--- src/rtl/ca_field_record_gen_if.sv ---
// Record stream from the CA field-record generator to its consumer (scoreboard).
// CA_REC_TIMESTAMP_EN adds the rec_ts field to the stream.
interface ca_field_record_gen_if;
  logic        rec_valid;
  logic        rec_ready;
  logic [9:0]  rec_ca;
  logic        rec_cs_n;
  logic [2:0]  rec_cid;
  logic [5:0]  rec_bcw;
  logic [7:0]  rec_dca;
`ifdef CA_REC_TIMESTAMP_EN
  logic [31:0] rec_ts;
`endif

  modport master (
    input  rec_ready,
`ifdef CA_REC_TIMESTAMP_EN
    output rec_ts,
`endif
    output rec_valid, rec_ca, rec_cs_n, rec_cid, rec_bcw, rec_dca
  );

  modport slave (
    output rec_ready,
`ifdef CA_REC_TIMESTAMP_EN
    input  rec_ts,
`endif
    input  rec_valid, rec_ca, rec_cs_n, rec_cid, rec_bcw, rec_dca
  );
endinterface

--- src/rtl/ca_field_record_gen.sv ---
// Taps the host-side DCS_n/DCA bus, assembles 1-UI/2-UI commands into field records
// and queues them for the scoreboard. Optional feature macro: CA_REC_TIMESTAMP_EN.
module ca_field_record_gen #(
  parameter int FIFO_DEPTH = 8,
  parameter int CNT_W      = 16
) (
  input  logic                          clk,
  input  logic                          rst_n,
  input  logic                          en,
  input  logic [1:0]                    dcs_n_in,
  input  logic [6:0]                    dca_in,
  ca_field_record_gen_if.master         rec,
  output logic [$clog2(FIFO_DEPTH):0]   fifo_level,
  output logic [CNT_W-1:0]              drop_cnt,
  output logic [CNT_W-1:0]              proto_err_cnt,
  output logic                          overflow
);
  localparam int AW = $clog2(FIFO_DEPTH);
  localparam int LW = AW + 1;

  typedef struct packed {
    logic [9:0]  ca;
    logic        cs_n;
    logic [2:0]  cid;
    logic [5:0]  bcw;
    logic [7:0]  dca;
`ifdef CA_REC_TIMESTAMP_EN
    logic [31:0] ts;
`endif
  } rec_t;

  typedef enum logic {S_IDLE, S_UI1} state_e;

  state_e      state_q, state_d;
  logic [6:0]  ui0_q, ui0_d;
  logic        cs_q, cs_d;
`ifdef CA_REC_TIMESTAMP_EN
  logic [31:0] ts_q, ts0_q, ts0_d, r_ts;
`endif

  logic        push_vld, abort;
  logic [6:0]  r_ui0, r_ui1;
  logic        r_cs;
  rec_t        push_rec;

  // Command capture: a UI1 cycle that sees a new DCS_n assertion restarts as UI0.
  always_comb begin
    state_d  = state_q;
    ui0_d    = ui0_q;
    cs_d     = cs_q;
    push_vld = 1'b0;
    abort    = 1'b0;
    r_ui0    = dca_in;
    r_ui1    = '0;
    r_cs     = dcs_n_in[0];
`ifdef CA_REC_TIMESTAMP_EN
    ts0_d    = ts0_q;
    r_ts     = ts_q;
`endif
    if (!en) begin
      state_d = S_IDLE;
    end else if (state_q == S_UI1 && dcs_n_in == 2'b11) begin
      push_vld = 1'b1;
      r_ui0    = ui0_q;
      r_ui1    = dca_in;
      r_cs     = cs_q;
      state_d  = S_IDLE;
`ifdef CA_REC_TIMESTAMP_EN
      r_ts     = ts0_q;
`endif
    end else if (dcs_n_in != 2'b11) begin
      abort = (state_q == S_UI1);
      if (dca_in[1]) begin
        push_vld = 1'b1;
        state_d  = S_IDLE;
      end else begin
        state_d  = S_UI1;
        ui0_d    = dca_in;
        cs_d     = dcs_n_in[0];
`ifdef CA_REC_TIMESTAMP_EN
        ts0_d    = ts_q;
`endif
      end
    end
  end

  always_comb begin
    push_rec      = '0;
    push_rec.ca   = {r_ui1[2:0], r_ui0};
    push_rec.cs_n = r_cs;
    push_rec.cid  = r_ui1[5:3];
    push_rec.dca  = {r_ui1[6], r_ui0};
    push_rec.bcw  = (r_ui0[4:0] == 5'b00101) ? r_ui0[5:0] : 6'd0;
`ifdef CA_REC_TIMESTAMP_EN
    push_rec.ts   = r_ts;
`endif
  end

  always_ff @(posedge clk or negedge rst_n) begin
    if (!rst_n) begin
      state_q <= S_IDLE;
      ui0_q   <= '0;
      cs_q    <= 1'b0;
`ifdef CA_REC_TIMESTAMP_EN
      ts_q    <= '0;
      ts0_q   <= '0;
`endif
    end else begin
      state_q <= state_d;
      ui0_q   <= ui0_d;
      cs_q    <= cs_d;
`ifdef CA_REC_TIMESTAMP_EN
      ts_q    <= ts_q + 32'd1;
      ts0_q   <= ts0_d;
`endif
    end
  end

  // Record FIFO; the output register always mirrors the entry at the read pointer.
  rec_t          mem [FIFO_DEPTH];
  rec_t          out_q, head_d;
  logic          vld_q;
  logic [AW-1:0] wr_ptr_q, rd_ptr_q, rd_ptr_d;
  logic [LW-1:0] cnt_q, cnt_d;
  logic          pop, full, push_ok, drop;
  logic [CNT_W-1:0] drop_cnt_q, perr_cnt_q;
  logic          ovf_q;

  assign pop      = vld_q && rec.rec_ready;
  assign full     = (cnt_q == LW'(FIFO_DEPTH));
  assign push_ok  = push_vld && (!full || pop);
  assign drop     = push_vld && full && !pop;
  assign rd_ptr_d = pop ? rd_ptr_q + AW'(1) : rd_ptr_q;

  always_comb begin
    cnt_d = cnt_q;
    if (push_ok && !pop)      cnt_d = cnt_q + LW'(1);
    else if (!push_ok && pop) cnt_d = cnt_q - LW'(1);
  end

  // Bypass when the record being written lands directly at the new head.
  assign head_d = (push_ok && wr_ptr_q == rd_ptr_d) ? push_rec : mem[rd_ptr_d];

  always_ff @(posedge clk) begin
    if (push_ok) mem[wr_ptr_q] <= push_rec;
  end

  always_ff @(posedge clk or negedge rst_n) begin
    if (!rst_n) begin
      wr_ptr_q   <= '0;
      rd_ptr_q   <= '0;
      cnt_q      <= '0;
      vld_q      <= 1'b0;
      out_q      <= '0;
      drop_cnt_q <= '0;
      perr_cnt_q <= '0;
      ovf_q      <= 1'b0;
    end else begin
      if (push_ok) wr_ptr_q <= wr_ptr_q + AW'(1);
      rd_ptr_q <= rd_ptr_d;
      cnt_q    <= cnt_d;
      vld_q    <= (cnt_d != '0);
      if (cnt_d != '0) out_q <= head_d;
      if (drop) begin
        ovf_q <= 1'b1;
        if (drop_cnt_q != '1) drop_cnt_q <= drop_cnt_q + CNT_W'(1);
      end
      if (abort && perr_cnt_q != '1) perr_cnt_q <= perr_cnt_q + CNT_W'(1);
    end
  end

  assign rec.rec_valid = vld_q;
  assign rec.rec_ca    = out_q.ca;
  assign rec.rec_cs_n  = out_q.cs_n;
  assign rec.rec_cid   = out_q.cid;
  assign rec.rec_bcw   = out_q.bcw;
  assign rec.rec_dca   = out_q.dca;
`ifdef CA_REC_TIMESTAMP_EN
  assign rec.rec_ts    = out_q.ts;
`endif
  assign fifo_level    = cnt_q;
  assign drop_cnt      = drop_cnt_q;
  assign proto_err_cnt = perr_cnt_q;
  assign overflow      = ovf_q;
endmodule

--- src/flat_wrapper.sv ---
// flat-port wrapper written by rule: the top's interface ports become plain ports
module ca_field_record_gen_flat 
#(
  parameter int FIFO_DEPTH = 8,
  parameter int CNT_W      = 16
)
  (clk, rst_n, en, dcs_n_in, dca_in, fifo_level, drop_cnt, proto_err_cnt, overflow, rec_rec_ready, rec_rec_valid, rec_rec_ca, rec_rec_cs_n, rec_rec_cid, rec_rec_bcw, rec_rec_dca);
  ca_field_record_gen_if rec_i ();
  input  logic clk;
  input  logic rst_n;
  input  logic en;
  input  logic [1:0] dcs_n_in;
  input  logic [6:0] dca_in;
  output logic [$clog2(FIFO_DEPTH):0] fifo_level;
  output logic [CNT_W-1:0] drop_cnt;
  output logic [CNT_W-1:0] proto_err_cnt;
  output logic overflow;
  input wire logic [$bits(rec_i.rec_ready)-1:0] rec_rec_ready;
  output wire logic [$bits(rec_i.rec_valid)-1:0] rec_rec_valid;
  output wire logic [$bits(rec_i.rec_ca)-1:0] rec_rec_ca;
  output wire logic [$bits(rec_i.rec_cs_n)-1:0] rec_rec_cs_n;
  output wire logic [$bits(rec_i.rec_cid)-1:0] rec_rec_cid;
  output wire logic [$bits(rec_i.rec_bcw)-1:0] rec_rec_bcw;
  output wire logic [$bits(rec_i.rec_dca)-1:0] rec_rec_dca;
  assign rec_i.rec_ready = rec_rec_ready;
  assign rec_rec_valid = rec_i.rec_valid;
  assign rec_rec_ca = rec_i.rec_ca;
  assign rec_rec_cs_n = rec_i.rec_cs_n;
  assign rec_rec_cid = rec_i.rec_cid;
  assign rec_rec_bcw = rec_i.rec_bcw;
  assign rec_rec_dca = rec_i.rec_dca;
  ca_field_record_gen #(.FIFO_DEPTH(FIFO_DEPTH), .CNT_W(CNT_W)) u_core (.clk(clk), .rst_n(rst_n), .en(en), .dcs_n_in(dcs_n_in), .dca_in(dca_in), .rec(rec_i), .fifo_level(fifo_level), .drop_cnt(drop_cnt), .proto_err_cnt(proto_err_cnt), .overflow(overflow));
endmodule
--- config.mk ---
export PLATFORM = ihp-sg13g2
export DESIGN_NAME = ca_field_record_gen_flat
export DESIGN_NICKNAME = d
export VERILOG_FILES = /design/src/rtl/ca_field_record_gen_if.sv /design/src/rtl/ca_field_record_gen.sv /design/src/flat_wrapper.sv
export SDC_FILE = /design/constraint.sdc
export NUM_CORES = 1
export LEC_CHECK = 0
export ABC_CLOCK_PERIOD_IN_PS = 2200
export BUFFER_PORTS_ARGS = -buffer_cell sg13g2_buf_4
export CORE_MARGIN = 35
export CORE_UTILIZATION = 50
export DETAILED_ROUTE_END_ITERATION = 10
export PLACE_DENSITY_LB_ADDON = 0.3
export SLEW_MARGIN = 20
export SYNTH_ARGS = -nofsm -noshare
export SYNTH_HDL_FRONTEND = slang
export SYNTH_SLANG_ARGS = --single-unit
--- constraint.sdc ---
create_clock -name clk -period 2.2 [get_ports clk]
set_clock_uncertainty 0.1 [all_clocks]
set_input_delay 0.44 -clock clk [delete_from_list [all_inputs] [get_ports clk]]
set_output_delay 0.44 -clock clk [all_outputs]
set_load 0.005 [all_outputs]
# Word level (Yosys, flattened, before mapping)
# Memory sizes are Yosys's and may differ from the RTL's. A register that Yosys moved wholly into a read port is not among the register bits.
# Cells that the tools add are included.
# Widths: inputs -> output; s select.
classes:
  n_addsub: 6
  n_eq_ne: 7
  n_mux: 23
  bitwise: 2
  reduce_logical: 16
op_table:
  columns: ["operator", "n"]
  rows:
  - ["$add 16x1->16 const B", 2]
  - ["$ne 16x16->1 const B", 2]
  - ["$mux 7", 4]
  - ["$mux 1", 15]
  - ["$logic_and 1x1->1", 8]
  - ["$mux 4", 2]
  - ["$add 3x1->3 const B", 2]
  - ["$mux 6", 1]
  - ["$eq 5x3->1 const B", 1]
  - ["$add 4x1->4 const B", 1]
  - ["$eq 4x4->1 const B", 1]
  - ["$logic_not 1->1", 4]
  - ["$reduce_and 4->1", 1]
  - ["$reduce_bool 4->1", 1]
  - ["$sub 4x1->4 const B", 1]
  - ["$mux 3", 1]
  - ["$ne 3x1->1 const B", 1]
  - ["$eq 2x2->1 const B", 1]
  - ["$ne 2x2->1 const B", 1]
  - ["$not 1->1", 2]
  - ["$reduce_and 2->1", 1]
  - ["$logic_or 1x1->1", 1]
word_totals:
  register_bits: 52
  ram_bits: 224
  wordCells: 65
  n_memories: 1
mem_list:
  columns: ["name", "depth", "width", "read_ports", "rd_clocked_by_memory_dff", "wr", "line", "rtl"]
  rows:
  - ["u_core.mem", 8, 28, 1, 1, 1, "ca_field_record_gen.sv:120", "rec_t mem [FIFO_DEPTH];"]

# Longest topological paths before layout
# Gate-level depths: netlist (run 1).
depth:
  depth_word: 10
  ltp_mapped: 12
  depth_no_buf: 7

# Worst setup path before layout (run 1)
# OpenSTA, ideal clock, no wires.
synth_timing:
  path_type: "in2reg"
  from: "input port dcs_n_in[0]"
  to: "register u_core.rec.rec_ca[8] (netlist name)"
  setup_ns: 0.122
  arrival_ns: 1.569
  required_ns: 1.978
  path_slack_ns: 0.409
  path_stages: 12
  path_buffers: 5
  cell_sequence: "buf_2 -> and4_1 -> buf_2 -> a21o_1 -> buf_2 -> mux2_1 -> or2_1 -> buf_2 -> inv_4 -> buf_2 -> nand4_1 -> nand3_1"
synth_via:
  elab_chain_cells: 10
  word_cells_on_any_way: 13
synth_lines:
  columns: ["item", "line", "rtl"]
  rows:
  - ["from (decl)", "flat_wrapper.sv:12", "input logic [1:0] dcs_n_in;"]
  - ["$ne 2x2->1 / $eq 2x2->1 (equally long branches)", "ca_field_record_gen.sv:71, ca_field_record_gen.sv:62", null]
  - ["$mux 1 / $logic_and 1x1->1 (equally long branches)", "ca_field_record_gen.sv:71, ca_field_record_gen.sv:62", null]
  - ["$mux 1 *", "ca_field_record_gen.sv:62", "end else if (state_q == S_UI1 && dcs_n_in == 2'b11) begin"]
  - ["$mux 1 *", "ca_field_record_gen.sv:60", "if (!en) begin"]
  - ["$logic_and 1x1->1 *", "ca_field_record_gen.sv:131", "assign push_ok = push_vld && (!full || pop);"]
  - ["$logic_not 1->1", "ca_field_record_gen.sv:138", "else if (!push_ok && pop) cnt_d = cnt_q - LW'(1);"]
  - ["$logic_and 1x1->1", "ca_field_record_gen.sv:138", null]
  - ["$mux 4", "ca_field_record_gen.sv:138", null]
  - ["$mux 4 *", "ca_field_record_gen.sv:137", "if (push_ok && !pop) cnt_d = cnt_q + LW'(1);"]
  - ["$reduce_bool 4->1 *", "ca_field_record_gen.sv:163", "if (cnt_d != '0) out_q <= head_d;"]
# Every way passes the cells marked *; elsewhere a longest branch is shown, timed or not.
# A chain may end at the register's enable or synchronous reset.

# Worst setup path in the final report (run 1)
layout_timing:
  from: "register u_core.vld_q (netlist: u_core.rec.rec_valid)"
  to: "memory u_core.mem[7][25] (netlist bit)"
layout_via:
  elab_chain_cells: 5
layout_lines:
  columns: ["item", "line", "rtl"]
  rows:
  - ["from (decl)", "ca_field_record_gen.sv:122", "logic vld_q;"]
  - ["from (signal assigned)", "ca_field_record_gen.sv:162", "vld_q <= (cnt_d != '0);"]
  - ["$logic_and 1x1->1", "ca_field_record_gen.sv:129", "assign pop = vld_q && rec.rec_ready;"]
  - ["$logic_or 1x1->1", "ca_field_record_gen.sv:131", null]
  - ["$logic_and 1x1->1", "ca_field_record_gen.sv:131", null]
  - ["$mux 1", "ca_field_record_gen.sv:145", "if (push_ok) mem[wr_ptr_q] <= push_rec;"]
  - ["$mux 1 (not written as such)", "ca_field_record_gen.sv:145", null]
  - ["to (decl)", "ca_field_record_gen.sv:120", null]
# No other way between the ends.

==> results of run 1 <==
[registers in the layout (all words and copies together) (netlist names)]
register              count
u_core.fifo_level         4
u_core.rec.rec_cs_n       1
u_core.rec.rec_bcw        2
u_core.drop_cnt          16
u_core.overflow           1
u_core.state_q            1
u_core.rec.rec_valid      1
u_core.proto_err_cnt     16
u_core.ui0_q              6
u_core.rec.rec_dca        1
u_core.mem              136
u_core.rec.rec_cid        3
u_core.rd_ptr_q           3
u_core.rec.rec_ca        10
u_core.wr_ptr_q           3
u_core.cs_q               1
[worst register-to-register path, stage delays in order, from the launching register on]
cell	delay, ps
dfrbpq_1	250
nand2_1	220
and3_1	210
nor2_2	160
nand4_1	290
buf_4	170
buf_1	150
o21ai_1	120
[cell families (layout without fill, tap and decap cells)]
kind of cell,count (synthesis),count (layout),share of synthesized area
simple gates,449,449,0.207
flops,205,205,0.540
xor+xnor,37,37,0.0289
mux,50,50,0.0649
compound gates,198,198,0.103
other cells,2,139,0.000780
buf+inv,121,261,0.0552
[cell usage after synthesis, drive strengths merged]
| master | number | share of area |
|---|---|---|
| or2 | 3 | 0.0015 |
| tielo | 1 | 0.00039 |
| a21oi | 27 | 0.013 |
| nand2b | 25 | 0.012 |
| inv | 17 | 0.0053 |
| a221oi | 17 | 0.013 |
| nand3b | 8 | 0.0055 |
| nor3 | 37 | 0.019 |
| o21ai | 145 | 0.071 |
| or3 | 6 | 0.0041 |
| and3 | 2 | 0.0014 |
| xnor2 | 26 | 0.020 |
| or4 | 3 | 0.0023 |
| nor4 | 6 | 0.0041 |
| and2 | 12 | 0.0059 |
| mux2 | 35 | 0.034 |
| nor2 | 36 | 0.014 |
| and4 | 4 | 0.0031 |
| tiehi | 1 | 0.00039 |
| nand2 | 201 | 0.078 |
| buf | 104 | 0.050 |
| nand4 | 34 | 0.020 |
| nor2b | 20 | 0.0098 |
| dfrbpq | 205 | 0.54 |
| a22oi | 3 | 0.0018 |
| nand3 | 52 | 0.025 |
| a21o | 6 | 0.0041 |
| mux4 | 15 | 0.031 |
| xor2 | 11 | 0.0086 |
[layout make-up]
class / count / area (sq um)
clock buffer: 34 / 1410
inverter: 17 / 98.0
sequential: 205 / 10000
tie: 139 / 1010
timing repair buffer: 210 / 2120
multi-input combinational: 734 / 7510
fill: 1854 / 14200
[through the flow]
stage                     setup slack (ps)  std cells  hold WS, ps  area [sq um]
final                                  392       1339          179         22200
after global routing                   177       1339          193         22200
after CTS                              363       1339          183         22200
after detailed placement               106       1305          175         20800
after global placement                 119       1305          170         20800
after floorplan                        409       1199          160         19600
[worst paths after layout]
path                                      start                        to  slack (ps)  cells past startpoint
setup reg to reg           u_core.rec.rec_valid         u_core.mem[7][25]         390                      7
max in group asynchronous                 rst_n           u_core.ui0_q[6]        1220                      3
setup / recovery           u_core.rec.rec_valid         u_core.mem[7][25]         390                      7
hold reg to reg               u_core.mem[5][14]         u_core.mem[5][14]         180                      2
min in group asynchronous                 rst_n  u_core.proto_err_cnt[14]         250                      1
hold / removal                u_core.mem[5][14]         u_core.mem[5][14]         180                      2
[power breakdown]
part / internal, mW / switching (mW)
logic: 1.66 / 1.62
clock network: 2.04 / 1.08
registers: 6.38 / 0.462
total: 10.1 / 3.15
[layer usage]
layer / part of all wire / vias up
Metal5: 0.00094 / -
Metal1: - / 4260
Metal4: 0.028 / 3
Metal3: 0.45 / 164
Metal2: 0.52 / 3677
==> results.md, run 1 <==
- Status: complete, no violations
- Post-CTS Setup Bufs: 0
- Final setup vio count: 0
- DIE WIDTH: 263 microns
- Area Overhead vs Synth: 19.3%
- Layout Nets: 1351
- Cell count after synthesis: 1062
- Max-fanout violation count: 0
- WS Path Type: reg2reg
- WL Metal2: 18900 microns
- CP Cell Sequence: nand2_1 > and3_1 > nor2_2 > nand4_1 > buf_4 > buf_1 > o21ai_1
- Gr busiest metal: Metal2
- CTS Root Cell: buf_8
- CTS tree: built
- CP Capture Type: flip-flop
- VDD IR max: 6.24 mV
- Starting density of the core: 0.511
- Min-Delay Path Class: reg2reg
- Max stage delay cell, worst path: nand4_1
- Fmax: 553 MHz
- Final Util: 0.610
- Yosys cell types: 38
- CTS Hold Buffers Added: 0
- Metal4 Routed Length: 1030 microns
- Gr usage total: 0.0675
- Slew HR: 0.865
- # resized after CTS: 0
- Via count: 8104
- Critical Path RT: 2260 ps
- Initial DRC count: 502
- Global Route Metal3 Usage: 0.110
- Detailed Place HPWL: 28700 microns
- Num rows: 50
- Final min period: 1810 ps
- Total routed wirelength: 36300 microns
- Vias in the first global route: 8128
- First-pass GRT wire length: 56000 microns
- Mapped Area: 18600 sq um
- Largest net degree at the start of global routing: 9
- Max-cap violations: 0
- Antenna viol nets, final: 0
- Leak pwr: 1020 nW
- Chip height: 263 microns
- Die footprint: 69100 sq um
- Cell family with most CP delay: simple AND/OR/NAND/NOR gates
- Share of cells above drive strength 1: 0.0978
- Post-Route Setup TNS: 0 ps
- Detailed Routing Iterations Pass 1: 5
- Final hold violation count: 0
- DR DRC count: 0
- Worst skew pair latency: 300 ps
- RSZ-0062 raised after global routing: false
- Most frequent cells in the layout: dfrbpq_1, nand2_1, o21ai_1
- Worst Max-Slew Pin Slew: 339 ps
- Global Route Metal2 Usage: 0.165
- Via density: 6.05
- Maximum fanout along the worst path: 8
- Clk sinks: 205
- CP Launch Type: flip-flop
- Yosys warnings: 1
- Routed wire per std cell: 27.1 microns
- Metal3 WL: 16300 microns
- GR Util Metal4: 0.000123
- Gpl congestion: 0.518
- Well-tap cell count: 0
- Final period utilization: 0.822
- CP arrival: 1870 ps
- Pwr Total: 13.2 mW
- Most common cell after layout, fill and taps aside: dfrbpq_1
- # port buffers: 75
- Clock Pin Slew Worst Setup and Hold Paths: 30 ps
- H-tree levels: 2
- Ports: 79
- Post-synthesis register bit count: 205
- Core footprint: 36400 sq um
- WP buf/inv: 2
- TritonCTS buffer count: 31
- Sequential area share after synthesis: 0.540
- Remaining Overflow, GRT: 0
- Antenna diodes: 0
- Largest buffer count on any clock path: 3
- Initial antenna violation count: 0
- Final Max Slew Viols: 0
- Pwr dens: 596 nW/um^2
- CP peak stage delay: 290 ps
- Syn Area/Cell: 17.5 sq um
Power figures use the tool's default switching activity.
==> inputs of run 2 (changes only) <==
- ABC_CLOCK_PERIOD_IN_PS: 2200 -> 1900
- clock period: 2.2 -> 1.9 ns (I/O delays scaled with it)
==> run 2 against run 1 <==
Effect of this change: clock power is 16% higher; critical path type unchanged; design area is 0.95% higher; global-route usage hardly changed; highest routed layer unchanged; non-clock buffer count is 13 higher; die area stayed put; first-iteration DRC count is 12% lower; critical path depth stayed put; wire length is 0.17% higher; final cell count is 0.97% higher.
==> results.md, run 2 (same netlist as run 1, synthesis figures left out) <==
- Status: complete, no violations
- Clk sinks: 205
- Layout Nets: 1364
- Setup ws final: 196 ps
- Critical Path RT: 1970 ps
- Largest net degree at the start of global routing: 9
- Routed wire per std cell: 26.9 microns
- FF-to-FF End: u_core.rec.rec_cs_n
- Remaining Overflow, GRT: 0
- RSZ-0062 raised after global routing: false
- CTS Hold Buffers Added: 0
- Slew HR: 0.845
- Max-fanout violation count: 0
- Worst skew pair latency: 310 ps
- Chip height: 263 microns
- VDD IR max: 9.52 mV
- Maximum fanout along the worst path: 8
- Well-tap cell count: 0
- Area Overhead vs Synth: 20.5%
- Post-Route Setup TNS: 0 ps
- CP Launch Type: flip-flop
- Final min period: 1700 ps
- Ports: 79
- Antenna viol nets, final: 0
- Metal4 Routed Length: 1080 microns
- Hold slack: 180 ps
- Share of cells above drive strength 1: 0.118
- CTS Root Cell: buf_8
- Core footprint: 36400 sq um
- Initial antenna violation count: 0
- Num rows: 50
- Min-Delay Path Class: in2async
- Detailed Routing Iterations Pass 1: 5
- DR DRC count: 0
- Starting density of the core: 0.511
- WS Path Type: reg2reg
- Final setup vio count: 0
- Vias in the first global route: 8191
- Leak pwr: 1010 nW
- Largest buffer count on any clock path: 3
- Gpl congestion: 0.514
- # resized after CTS: 0
- H-tree levels: 2
- Final Non-Filler Cells: 1352
- Pwr Total: 15.4 mW
- Fmax: 587 MHz
- Inst Count DP: 1318
- Worst Max-Slew Pin Slew: 388 ps
- Detailed Place HPWL: 28600 microns
- Post-CTS Setup Bufs: 0
- Via density: 6.04
- WL Metal2: 18700 microns
- TritonCTS buffer count: 31
- Register with the most flip-flops: u_core.mem
- Crit path from: u_core.rd_ptr_q[1]
- Gr usage total: 0.0678
- Metal3 WL: 16500 microns
- Most frequent cells in the layout: dfrbpq_1, nand2_1, o21ai_1
- Reg2Reg Setup Slack: 200 ps
- Clock Pin Slew Worst Setup and Hold Paths: 30 ps
- Die footprint: 69100 sq um
- Most common cell after layout, fill and taps aside: dfrbpq_1
- Final period utilization: 0.897
- Max reg flops: 136
- Pre-CTS WS: -33.2 ps
- Via count: 8170
- Antenna diodes: 0
- Initial DRC count: 441
- CP arrival: 1780 ps
- Final Max Slew Viols: 0
- Reg-to-Reg Start: u_core.rd_ptr_q[1]
- DIE WIDTH: 263 microns
- Pwr dens: 688 nW/um^2
- Total routed wirelength: 36300 microns
- Max-cap violations: 0
- CTS tree: built
- Reg2Reg Depth: 7
- CP Capture Type: flip-flop
- Final hold violation count: 0
- First-pass GRT wire length: 55900 microns
- # port buffers: 75
==> run 2: cell count changes in the layout (fill, tap and decap cells not counted), sizes merged <==
cell and delta:
buf +13
==> run 2: layer usage <==
layer   up-vias  share of wire  global-route usage
Metal1     4281              -                   -
Metal2     3715           0.51               0.164
Metal3      169           0.45               0.112
Metal4        5          0.030            0.000123
Metal5        -         0.0013                   0
==> run 2: critical path: stages, from the launching register on <==
cell and delay [ps]:
dfrbpq_1 270, nand4_1 260, xor2_1 170, xnor2_1 140
or4_1 280, buf_2 160, or3_1 140, nand3_1 40
==> run 2: layout make-up <==
type | instances | area, sq um
flip-flops and latches | 205 | 10000
clock buffers | 34 | 1410
inverters | 17 | 98.0
multi-input cells | 734 | 7510
tie cells | 139 | 1010
repair buffers | 223 | 2330
fillers | 1856 | 14000
==> run 2: how the worst max path moves through the flow <==
stage / endpoint
after floorplan: u_core.rec.rec_ca[8]
after global placement: u_core.mem[5][21]
after detailed placement: u_core.mem[5][21]
after CTS: u_core.mem[5][21]
after global routing: u_core.mem[5][21]
final: u_core.rec.rec_cs_n
==> run 2: where the power goes <==
group / internal (mW) / switching [mW]
logic: 1.99 / 1.92
clock network: 2.36 / 1.25
registers: 7.39 / 0.503
total: 11.7 / 3.67
==> run 2: per-stage QoR <==
| step | util | cell area (sq um) |
|---|---|---|
| after CTS | 0.616 | 22400 |
| after global routing | 0.616 | 22400 |
| after floorplan | - | 19600 |
| after global placement | 0.577 | 21000 |
| after detailed placement | 0.577 | 21000 |
| final | 0.616 | 22400 |
==> inputs of run 3 (changes only) <==
- PLACE_DENSITY: default -> 0.71
- PLACE_DENSITY_LB_ADDON: 0.3 -> default
- REMOVE_ABC_BUFFERS: default -> 1
==> run 3 against run 2 <==
Effect of this change: sequential power is essentially flat; fmax up 0.13%; sequential cell count unchanged; first-iteration DRC count down 6.3%; die area did not move; setup slack improved by 2.2 ps; critical path depth grew 2; clock power is essentially flat; design area is 0.61% higher.
==> results.md, run 3 (same netlist as run 1, synthesis figures left out) <==
- Area Overhead vs Synth: 21.2%
- Vias in the first global route: 8103
- CTS Root Cell: buf_8
- Clock Pin Slew Worst Setup and Hold Paths: 30 ps
- Fmax: 587 MHz
- Leak pwr: 1010 nW
- CP Launch Type: flip-flop
- Final Util: 0.620
- Critical Path RT: 1970 ps
- Most common cell after layout, fill and taps aside: dfrbpq_1
- Pwr Total: 15.4 mW
- Sw power: 3.63 mW
- # resized after CTS: 0
- Worst Max-Slew Pin Slew: 373 ps
- Sw frac: 0.236
- Design internal power: 11.8 mW
- Max-fanout violation count: 0
- DR DRC count: 0
- Worst skew pair latency: 300 ps
- Via density: 5.95
- Final period utilization: 0.896
- WS Path Type: reg2reg
- # port buffers: 75
- Max-cap violations: 0
- CTS tree: built
- Register with the most flip-flops: u_core.mem
- Via count: 8090
- Post-CTS Setup Bufs: 0
- Gpl congestion: 0.484
- Maximum fanout along the worst path: 8
- Final setup vio count: 0
- Initial antenna violation count: 0
- Largest buffer count on any clock path: 3
- GR Util Metal4: 0
- Layout Nets: 1372
- Largest net degree at the start of global routing: 9
- Antenna diodes: 0
- Die footprint: 69100 sq um
- Reg power frac: 0.515
- Reg2Reg Setup Slack: 200 ps
- First-pass GRT wire length: 57500 microns
- Global Route Metal3 Usage: 0.108
- Gr usage total: 0.0699
- Hold EP: u_core.mem[3][13]
- Well-tap cell count: 0
- Reg2Reg Depth: 9
- Clock Power Share: 0.233
- CTS Hold Buffers Added: 0
- Max reg flops: 136
- Routed wire per std cell: 27.4 microns
- FF-to-FF End: u_core.rec.rec_dca[7]
- Comb pwr share: 0.252
- Pwr dens: 683 nW/um^2
- Reg-to-Reg Start: u_core.rd_ptr_q[1]
- Antenna viol nets, final: 0
- Clk sinks: 205
- Most frequent cells in the layout: dfrbpq_1, nand2_1, o21ai_1
- Global Route Metal2 Usage: 0.179
- Num rows: 50
- Gr busiest metal: Metal2
- H-tree levels: 2
- Worst hold stages: 2
- Detailed Routing Iterations Pass 1: 4
- Ports: 79
- Slew HR: 0.851
- CP Capture Type: flip-flop
- Core footprint: 36400 sq um
- Detailed Place HPWL: 29200 microns
- Worst Hold Launch: u_core.mem[3][13]
- RSZ-0062 raised after global routing: false
- Status: complete, no violations
- Total routed wirelength: 37300 microns
- TritonCTS buffer count: 31
- CP arrival: 1780 ps
- Starting density of the core: 0.511
- Placed Area: 21100 sq um
- Final Max Slew Viols: 0
- Min-Delay Path Class: reg2reg
- Final hold violation count: 0
- Remaining Overflow, GRT: 0
- Final min period: 1700 ps
- DIE WIDTH: 263 microns
- VDD IR max: 15.4 mV
- Share of cells above drive strength 1: 0.121
- Chip height: 263 microns
- Fin area: 22500 sq um
- Initial DRC count: 413
[run 3: changes by cell type in the layout (fill, tap and decap cells not counted), sizes merged]
cell	before	now
buf	257	265
[run 3: critical path, stage by stage (launching register included)]
cell and delay (ps):
dfrbpq_1 240, nand4_1 200, xor2_1 150, buf_1 250, buf_1 130, buf_1 150
nand2b_1 110, nand3_1 100, nand4_1 80, nand3_1 80
[run 3: cell type report]
type	instances	area (sq um)
inverters	17	98.0
multi-input cells	734	7510
tie cells	139	1010
repair buffers	231	2470
fillers	1839	13800
clock buffers	34	1410
flip-flops and latches	205	10000
[run 3: worst max path at each step]
stage,end,from,slack [ps],depth (start not counted)
after floorplan,u_core.rec.rec_ca[7],u_core.rd_ptr_q[1],-1310,6
final,u_core.rec.rec_dca[7],u_core.rd_ptr_q[1],200,9
after global routing,u_core.rec.rec_dca[7],u_core.rd_ptr_q[1],60,9
after detailed placement,u_core.mem[0][15],en,-3,7
after global placement,u_core.mem[3][15],en,40,7
after CTS,u_core.rec.rec_dca[7],u_core.rd_ptr_q[1],210,9
[run 3: through the flow]
step	hold WS, ps	TNS, ps	std cells	setup slack [ps]
after detailed placement	175	-2.65	1326	-2.65
final	180	0	1360	198
after floorplan	160	-75690	1095	-1310
after CTS	176	0	1360	208
after global placement	170	0	1326	35.7
after global routing	175	0	1360	58.7
[run 3: routing by layer]
layer   wire, microns  part of all wire  vias to the layer above
Metal5              4           0.00011                        -
Metal4            937             0.025                        2
Metal3          16000              0.43                      152
Metal2          20400              0.55                     3647
Metal1              -                 -                     4289
[run 3: power by group through the flow]
stage	registers, mW	logic, mW	clock network [mW]
final	7.92	3.88	3.58
after global routing	8.02	4.26	3.77
after CTS	7.93	3.90	3.61
after detailed placement	7.98	3.88	0
after global placement	7.94	3.81	0
after floorplan	8.00	2.30	0
